## src/rtl/cpu_writeback.sv

```systemverilog
// Writeback arbiter: three one-entry result slots (ALU, LSU, CSR) sharing the register-file write port.
// Optional commit logging is compiled in when CPU_WB_LOG_EN is defined.
module cpu_writeback #(
  parameter int XLEN         = 32,
  parameter int STARVE_LIMIT = 4
) (
  input  logic            clk,
  input  logic            reset,
  input  logic            alu_valid,
  output logic            alu_ready,
  input  logic [4:0]      alu_rd,
  input  logic [XLEN-1:0] alu_data,
  input  logic            lsu_valid,
  output logic            lsu_ready,
  input  logic [4:0]      lsu_rd,
  input  logic [XLEN-1:0] lsu_data,
  input  logic            csr_valid,
  output logic            csr_ready,
  input  logic [4:0]      csr_rd,
  input  logic [XLEN-1:0] csr_data,
  output logic [4:0]      rd_addr,
  output logic [XLEN-1:0] rd_data,
  output logic            rd_write_en,
  output logic [31:0]     pending_mask,
  output logic            busy
);

  localparam logic [3:0] LIMIT = 4'(STARVE_LIMIT);

  // Slot index 0 = ALU, 1 = LSU, 2 = CSR; grant is one-hot over these.
  logic [2:0]      w_valid;
  logic [2:0]      w_ready;
  logic [2:0]      w_gnt;
  logic            w_lsu_forced;
  logic            w_csr_forced;
  logic [4:0]      w_in_rd   [3];
  logic [XLEN-1:0] w_in_data [3];
  logic [4:0]      w_sel_rd;
  logic [XLEN-1:0] w_sel_data;
  logic [31:0]     w_pend;

  logic [2:0]      r_full;
  logic [4:0]      r_rd   [3];
  logic [XLEN-1:0] r_data [3];
  logic [3:0]      r_lsu_cnt;
  logic [3:0]      r_csr_cnt;
  logic [4:0]      r_rd_addr;
  logic [XLEN-1:0] r_rd_data;
  logic            r_we;

  assign w_valid      = {csr_valid, lsu_valid, alu_valid};
  assign w_in_rd[0]   = alu_rd;
  assign w_in_rd[1]   = lsu_rd;
  assign w_in_rd[2]   = csr_rd;
  assign w_in_data[0] = alu_data;
  assign w_in_data[1] = lsu_data;
  assign w_in_data[2] = csr_data;

  assign w_lsu_forced = r_full[1] && (r_lsu_cnt >= LIMIT);
  assign w_csr_forced = r_full[2] && (r_csr_cnt >= LIMIT);

  // Starved slots override the fixed ALU > LSU > CSR order, CSR checked first.
  always_comb begin
    w_gnt = 3'b000;
    if (w_csr_forced)      w_gnt = 3'b100;
    else if (w_lsu_forced) w_gnt = 3'b010;
    else if (r_full[0])    w_gnt = 3'b001;
    else if (r_full[1])    w_gnt = 3'b010;
    else if (r_full[2])    w_gnt = 3'b100;
  end

  assign w_ready   = ~r_full | w_gnt;
  assign alu_ready = w_ready[0];
  assign lsu_ready = w_ready[1];
  assign csr_ready = w_ready[2];

  always_comb begin
    w_sel_rd   = '0;
    w_sel_data = '0;
    for (int i = 0; i < 3; i++) begin
      if (w_gnt[i]) begin
        w_sel_rd   = r_rd[i];
        w_sel_data = r_data[i];
      end
    end
  end

  // A grant drains the slot; an accept with rd != 0 refills it in the same edge.
  always_ff @(posedge clk or posedge reset) begin
    if (reset) begin
      r_full <= 3'b000;
      for (int i = 0; i < 3; i++) begin
        r_rd[i]   <= '0;
        r_data[i] <= '0;
      end
    end else begin
      for (int i = 0; i < 3; i++) begin
        if (w_gnt[i]) r_full[i] <= 1'b0;
        if (w_valid[i] && w_ready[i] && (w_in_rd[i] != 5'd0)) begin
          r_full[i] <= 1'b1;
          r_rd[i]   <= w_in_rd[i];
          r_data[i] <= w_in_data[i];
        end
      end
    end
  end

  always_ff @(posedge clk or posedge reset) begin
    if (reset) begin
      r_lsu_cnt <= '0;
      r_csr_cnt <= '0;
    end else begin
      if (r_full[1] && !w_gnt[1]) r_lsu_cnt <= (r_lsu_cnt == 4'hF) ? r_lsu_cnt : r_lsu_cnt + 4'd1;
      else                        r_lsu_cnt <= '0;
      if (r_full[2] && !w_gnt[2]) r_csr_cnt <= (r_csr_cnt == 4'hF) ? r_csr_cnt : r_csr_cnt + 4'd1;
      else                        r_csr_cnt <= '0;
    end
  end

  always_ff @(posedge clk or posedge reset) begin
    if (reset) begin
      r_we      <= 1'b0;
      r_rd_addr <= '0;
      r_rd_data <= '0;
    end else begin
      r_we <= |w_gnt;
      if (|w_gnt) begin
        r_rd_addr <= w_sel_rd;
        r_rd_data <= w_sel_data;
      end
    end
  end

  always_comb begin
    w_pend = '0;
    for (int i = 0; i < 3; i++) begin
      if (r_full[i]) w_pend[r_rd[i]] = 1'b1;
    end
    if (r_we) w_pend[r_rd_addr] = 1'b1;
    w_pend[0] = 1'b0;
  end

  assign rd_addr      = r_rd_addr;
  assign rd_data      = r_rd_data;
  assign rd_write_en  = r_we;
  assign pending_mask = w_pend;
  assign busy         = (|r_full) | r_we;

`ifdef CPU_WB_LOG_EN
`ifndef INFO
`define INFO(tag, msg) $display("%s: %s", tag, msg)
`endif
  always_ff @(posedge clk) begin
    if (!reset && |w_gnt) begin
      `INFO("cpu_writeback", $sformatf("t=%0t src=%s rd=x%0d data=0x%0h%s", $time,
            w_gnt[0] ? "alu" : (w_gnt[1] ? "lsu" : "csr"), w_sel_rd, w_sel_data,
            ((w_gnt[2] && w_csr_forced) || (w_gnt[1] && w_lsu_forced)) ? " forced" : ""));
    end
  end
`endif

endmodule

```

## config.mk

```make
export PLATFORM = ihp-sg13g2
export DESIGN_NAME = cpu_writeback
export DESIGN_NICKNAME = d
export VERILOG_FILES = /design/src/rtl/cpu_writeback.sv
export SDC_FILE = /design/constraint.sdc
export NUM_CORES = 1
export LEC_CHECK = 0
export BUFFER_PORTS_ARGS = -buffer_cell sg13g2_buf_2
export CAP_MARGIN = 20
export CORE_MARGIN = 20
export CORE_UTILIZATION = 54
export DETAILED_ROUTE_END_ITERATION = 10
export PLACE_DENSITY = 0.84
export SKIP_LAST_GASP = 1
export SLEW_MARGIN = 20
export SYNTH_ARGS = -nofsm -noshare
export SYNTH_HDL_FRONTEND = slang
export SYNTH_SLANG_ARGS = --single-unit
export TNS_END_PERCENT = 30
```

## constraint.sdc

```tcl
create_clock -name clk -period 3.6 [get_ports clk]
set_input_delay 0 -clock clk [delete_from_list [all_inputs] [get_ports clk]]
set_output_delay 0 -clock clk [all_outputs]
set_load 0.02 [all_outputs]
```

# After elaboration in Yosys (flattened, before gate mapping)
# Cells that the tools add are included.
# op_classes
n_addsub,2
order_cmp,10
eq_ne,4
mux,33
n_bitwise,6
reduce_logical,24
# op_table
cell,n
two-way mux 32 bit,7
OR 32 bit,3
"less-than comparator 5 x 6 -> 1 bit, second input constant",4
demux 1 bit (select 5 bit),4
"greater-or-equal comparator 5 x 1 -> 1 bit, second input constant",4
two-way mux 4 bit,4
two-way mux 3 bit,5
two-way mux 5 bit,3
nonzero test 5 bit,3
logical AND 1 bit,14
two-way mux 1 bit,10
"adder 4 x 1 -> 4 bit, second input constant",2
"== test 4 bit, second input constant",2
"greater-or-equal comparator 4 x 3 -> 1 bit, second input constant",2
nonzero test 2 bit,3
OR reduction 3 bit,2
"inequality test 2 bit, second input constant",2
NOT 3 bit,1
OR 3 bit,1
logical NOT 1 bit,2
OR 1 bit,1
# totals
register_bits,160
input_bits,116
output_inout_bits,74
elab_cells,93

# Depth between registers and ports, before layout
# logic_depth
depth_word,11
depth_mapped,8
ltp_nobuf,4

# Worst setup path after synthesis
# OpenSTA, ideal clock, no wires.
# synth_path
path_type,register to register
from,register r_lsu_cnt[2]
to,register r_data[70] (netlist bit)
setup_time_ps,122
arrival_time_ps,1041
required_ps,3478
setup_slack_ps,2438
stages_incl_launch_ff,9
n_path_buf,4
period_less_slack_ps,1162
cell_sequence,dfrbpq_1 -> buf_8 -> o21ai_1 -> a21o_2 -> buf_8 -> nor2b_2 -> buf_8 -> buf_16 -> mux2_1
# synth_between
elab_chain_cells,7
# synth_rtl
item,line,source
"start, declared",45,logic [3:0] r_lsu_cnt;
"start signal, assigned",113,if (r_full[1] && !w_gnt[1]) r_lsu_cnt <= (r_lsu_cnt == 4'hF) ? r_lsu_cnt : r_lsu_cnt + 4'd1;
greater-or-equal comparator 4 x 3 -> 1 bit,59,assign w_lsu_forced = r_full[1] && (r_lsu_cnt >= LIMIT);
logical AND 1 bit,59,
two-way mux 3 bit,66,else if (w_lsu_forced) w_gnt = 3'b010;
two-way mux 3 bit,65,if (w_csr_forced) w_gnt = 3'b100;
OR 3 bit,72,assign w_ready = ~r_full | w_gnt;
net alu_ready,10,"output logic alu_ready,"
logical AND 1 bit (2 in a row),99,if (w_valid[i] && w_ready[i] && (w_in_rd[i] != 5'd0)) begin
"end signal, assigned by index",102,r_data[i] <= w_in_data[i];
"end, declared",44,logic [XLEN-1:0] r_data [3];
# The timed path passes the listed nets, and every way through them passes these cells.
# A chain may end at the register's enable or synchronous reset.

# Final worst setup path
# layout_path
from,register r_lsu_cnt[2]
to,register r_data[83] (netlist bit)
# layout_between
elab_chain_cells,7
# layout_rtl
item,line
greater-or-equal comparator 4 x 3 -> 1 bit,59
logical AND 1 bit,59
two-way mux 3 bit,66
two-way mux 3 bit,65
OR 3 bit,72
logical AND 1 bit (2 in a row),99
# No other way between the ends.

==> flow_results.org <==
** Outcome
- The run finished, with violations left.
- Violations in the final reports :: fanout limit

** STA
- For the pin with the worst max-slew slack, the measured transition is 0.596 ns.
- The final number of max-transition violations came to 0.
- Number of hold-slack violations in the final timing report :: 0
- Total Negative Setup Slacks :: 0 ns
- Number of failing setup endpoints in the final timing report :: 0
- The worst path meets setup with 1.57 ns of slack.
- Between clock sinks in the finished design, the worst skew comes to 0.00831 ns.
- Setup repair after global routing left no endpoint under its margin.
- Pins over their fanout limit :: 1
- Based on the critical path, the design can be clocked at up to approximately 490 MHz.
- Final worst path period need :: a little over 2 ns
- Dividing the final minimum period by the clock period gives 0.564.
- Tightest slew margin relative to the limit :: 0.762

** CTS
- CTS tree :: done
- The H-tree generated during clock tree synthesis spans 5 levels.
- Largest buffer count on any clock path :: 3
- CTS Root Cell :: buf_8
- Counting the buffers created by CTS gives 49.
- Worst skew pair latency :: 0.37 ns
- Post-cts repair resize count :: 0
- Clock-pin slew was measured on the worst setup and hold paths at 0.03 ns.
- CTS saw 159 sinks.

** Power
- Post-layout total power :: 7.23 mW
- Power density of the placed cells :: 388 nW/um^2
- Worst-case vdd ir drop :: 5.36 mV
- For this design the static power due to leakage is around 580 nW.

** Detailed routing
- Detailed-route vias per instance :: just over 7
- Metal2 wire length :: 20.6 mm
- The first routing iteration left 868 violations.
- After detailed routing, the number of remaining DRC violations is 0.
- Total wirelength of the detailed-routed design :: between 40 and 50 mm
- Detailed-routing iteration count for the pre-antenna-repair pass :: 5
- Dividing the detail-routed wire length by the instance count gives 39.5 um.
- Sum of Metal3 wire segment lengths after detailed routing :: around 16 mm
- Number of vias after detailed routing :: 7592
- Detailed routing placed a total of approximately 4.3 mm of wire on Metal4.
- The count of nets left with antenna violations once routing finished came out at 0.

** Global route
- Global-route wire length before repair :: 59.9 mm
- Across every metal layer, demand over resource in global routing totals 0.138.
- Via count of the first global-routing pass :: 7361
- Total global routing overflow :: 0
- Number of antenna violations at the first check in global routing :: 0
- Largest net degree at the start of global routing :: 17

** Die
- Floorplan row count :: 41
- Total Die Area :: 39400 um^2
- In this run the standard cell core region covers about 24000 um^2.
- From bottom edge to top edge, the die measures 198 um.
- During tapcell insertion the tool placed 0 well taps.
- In this run the horizontal extent of the chip is ~200 um.
- I/O pin count :: 190
- For this configuration, the core starts out at a cell density of 0.554.

** Cells and area
- Count of placed standard cells in the final layout, fillers left out :: between 1000 and 1500
- The filler cells instantiated in the layout total 815.
- Of the cells placed in the final design, the portion with a size suffix greater than 1 is 0.230.
- Measured on the finished design, the core utilization comes to 0.761.
- Post-synthesis to final-layout area growth :: 37.4%
- The net count of the finished layout is between 1000 and 1500.
- 0 antenna diodes ended up in the layout.

** Job
- The tool flagged a number of max-cap violations equal to 0.

** Logic synthesis
- Among all cell types in the netlist, the one instantiated most often is dfrbpq_1.
- Synth warn :: 1
- Netlist cell types :: 29
- The largest total area in the synthesized netlist belongs to dfrbpq_1.
- Dominant cells by area after synthesis :: dfrbpq_1 (58%), mux2_1 (14%), a22oi_1 (11%)
- Number of nets produced by synthesis :: 783
- Proportion of netlist area held by the largest area contributor :: 0.575
- A synthesized cell averages 20.3 um^2.
- After synthesis, the most frequently instantiated cells are dfrbpq_1 (159), a22oi_1 (134), mux2_1 (101), nand2_1 (81), nor2_1 (40).
- Most used DFF post-synth :: dfrbpq_1
- Fraction of the yosys area taken by sequential cells :: 0.575
- Synthesis produced a netlist whose cell count is 667.
- Synthesis inferred roughly 160 register bits.
- Post-synth design cell area :: 13500 um^2

** Placement
- Before CTS, the worst setup slack after placement is 1.81 ns.
- Final weighted congestion in routability-driven placement :: 0.606
- In this run the tool buffered the top-level ports with 188 buffer cells.
- Cell count after placement :: 868
- Final HPWL from detailed placement :: 23.9 mm

** Setup path
- In this design, the critical path's most frequently occurring cell is buf_1.
- In this design, the stage delay of the slowest critical-path cell is 0.33 ns.
- Worst-path cell chain :: o21ai_1 -> a21o_2 -> nor2b_2 -> buf_1 -> buf_1 -> buf_1 -> mux2_1
- Broken down by cell family, the worst path's largest delay share belongs to buffers and inverters.
- Largest fanout on the critical path :: 8
- The slowest stage of the critical path is the buf_1 cell.
- WP data required :: 3.84 ns
- Endpoint kind of the worst setup timing path :: register
- Critical path arrival :: 2.27 ns
- The worst setup path is launched from a register.
- Worst path bufs/invs :: 3
- The critical path in this run is classified as register to register.

** Worst hold path
- Worst min path class :: input port to register
[worst min-delay path: stages]
cell           delay, ns
dlygate4sd3_1       0.34
buf_2               0.07
mux2_1              0.08
[state kept, by name, summed over array words and instances, names as in the netlist]
name,cells
r_rd,15
rd_data,32
rd_write_en,1
r_full,3
rd_addr,5
r_data,96
r_lsu_cnt,4
r_csr_cnt,3
[final timing paths]
| kind | start | endpoint | slack (ns) | depth (start not counted) |
|---|---|---|---|---|
| setup / recovery | r_lsu_cnt[2] | r_data[83] | 1.57 | 7 |
| hold / removal | csr_data[29] | r_data[29] | 0.19 | 3 |
| setup reg to reg | r_lsu_cnt[2] | r_data[83] | 1.57 | 7 |
| hold reg to reg | r_csr_cnt[0] | r_csr_cnt[0] | 0.28 | 1 |
| max in group asynchronous | reset | r_data[10] | 2.21 | 7 |
| min in group asynchronous | reset | r_data[29] | 0.39 | 3 |
[area by class of cell]
class | instances | area [um^2] | area share
Clock buffer | 49 | 1500 | 0.0808
Clock inverter | 1 | 5.44 | 0.000292
Inverter | 18 | 98.0 | 0.00526
Multi-Input combinational cell | 440 | 4980 | 0.268
Sequential cell | 159 | 7790 | 0.418
Tie cell | 1 | 7.26 | 0.000390
Timing Repair Buffer | 377 | 4230 | 0.227
[stage by stage]
stage / cell area, um^2 / hold slack, ns
3_3_place_gp: 15000 / 0.179
4_1_cts: 18600 / 0.161
5_1_grt: 18600 / 0.164
6_report: 18600 / 0.189
3_5_place_dp: 15000 / 0.181
2_1_floorplan: 13500 / 0.0987
[kinds of logic after synthesis]
kind of cell    share of synthesized area
flops                               0.575
other cells                      0.000536
mux                                 0.135
xor+xnor                          0.00107
buf+inv                            0.0569
compound gates                      0.122
simple gates                        0.109
[layer usage]
| layer | global-route usage | vias up | share of wire |
|---|---|---|---|
| Metal1 | - | 3312 | - |
| Metal3 | 0.189 | 570 | 0.40 |
| Metal5 | 0 | - | 0.00070 |
| Metal4 | 0.0196 | 9 | 0.11 |
| Metal2 | 0.368 | 3701 | 0.50 |
[cell usage in the layout (no fill, tap or decap), types with 2 or more instances in the layout]
cell and count:
buf_8 33, nand4_1 2, or4_1 3, nand2b_1 15, mux2_1 101, nor3_1 11, dlygate4sd3_1 127, inv_1 19
buf_2 188, a21oi_1 5, nor2b_1 6, nand3_1 16, nand2_1 81, buf_1 62, and2_1 4, a22oi_1 134
buf_16 16, o21ai_1 14, dfrbpq_1 159, nor2_1 40
[where the power goes]
part	switching, mW	internal (mW)	total, mW
clock	0.629	1.32	1.95
combinational	0.978	0.731	1.71
sequential	0.347	3.22	3.57
total	1.95	5.27	7.23
[what timing repair did]
item                      CTS  global route
hold buffers              127             0
hold endpoints to repair  117             0
setup buffers               0             0
Note: power is estimated with default switching activity, not from simulation.
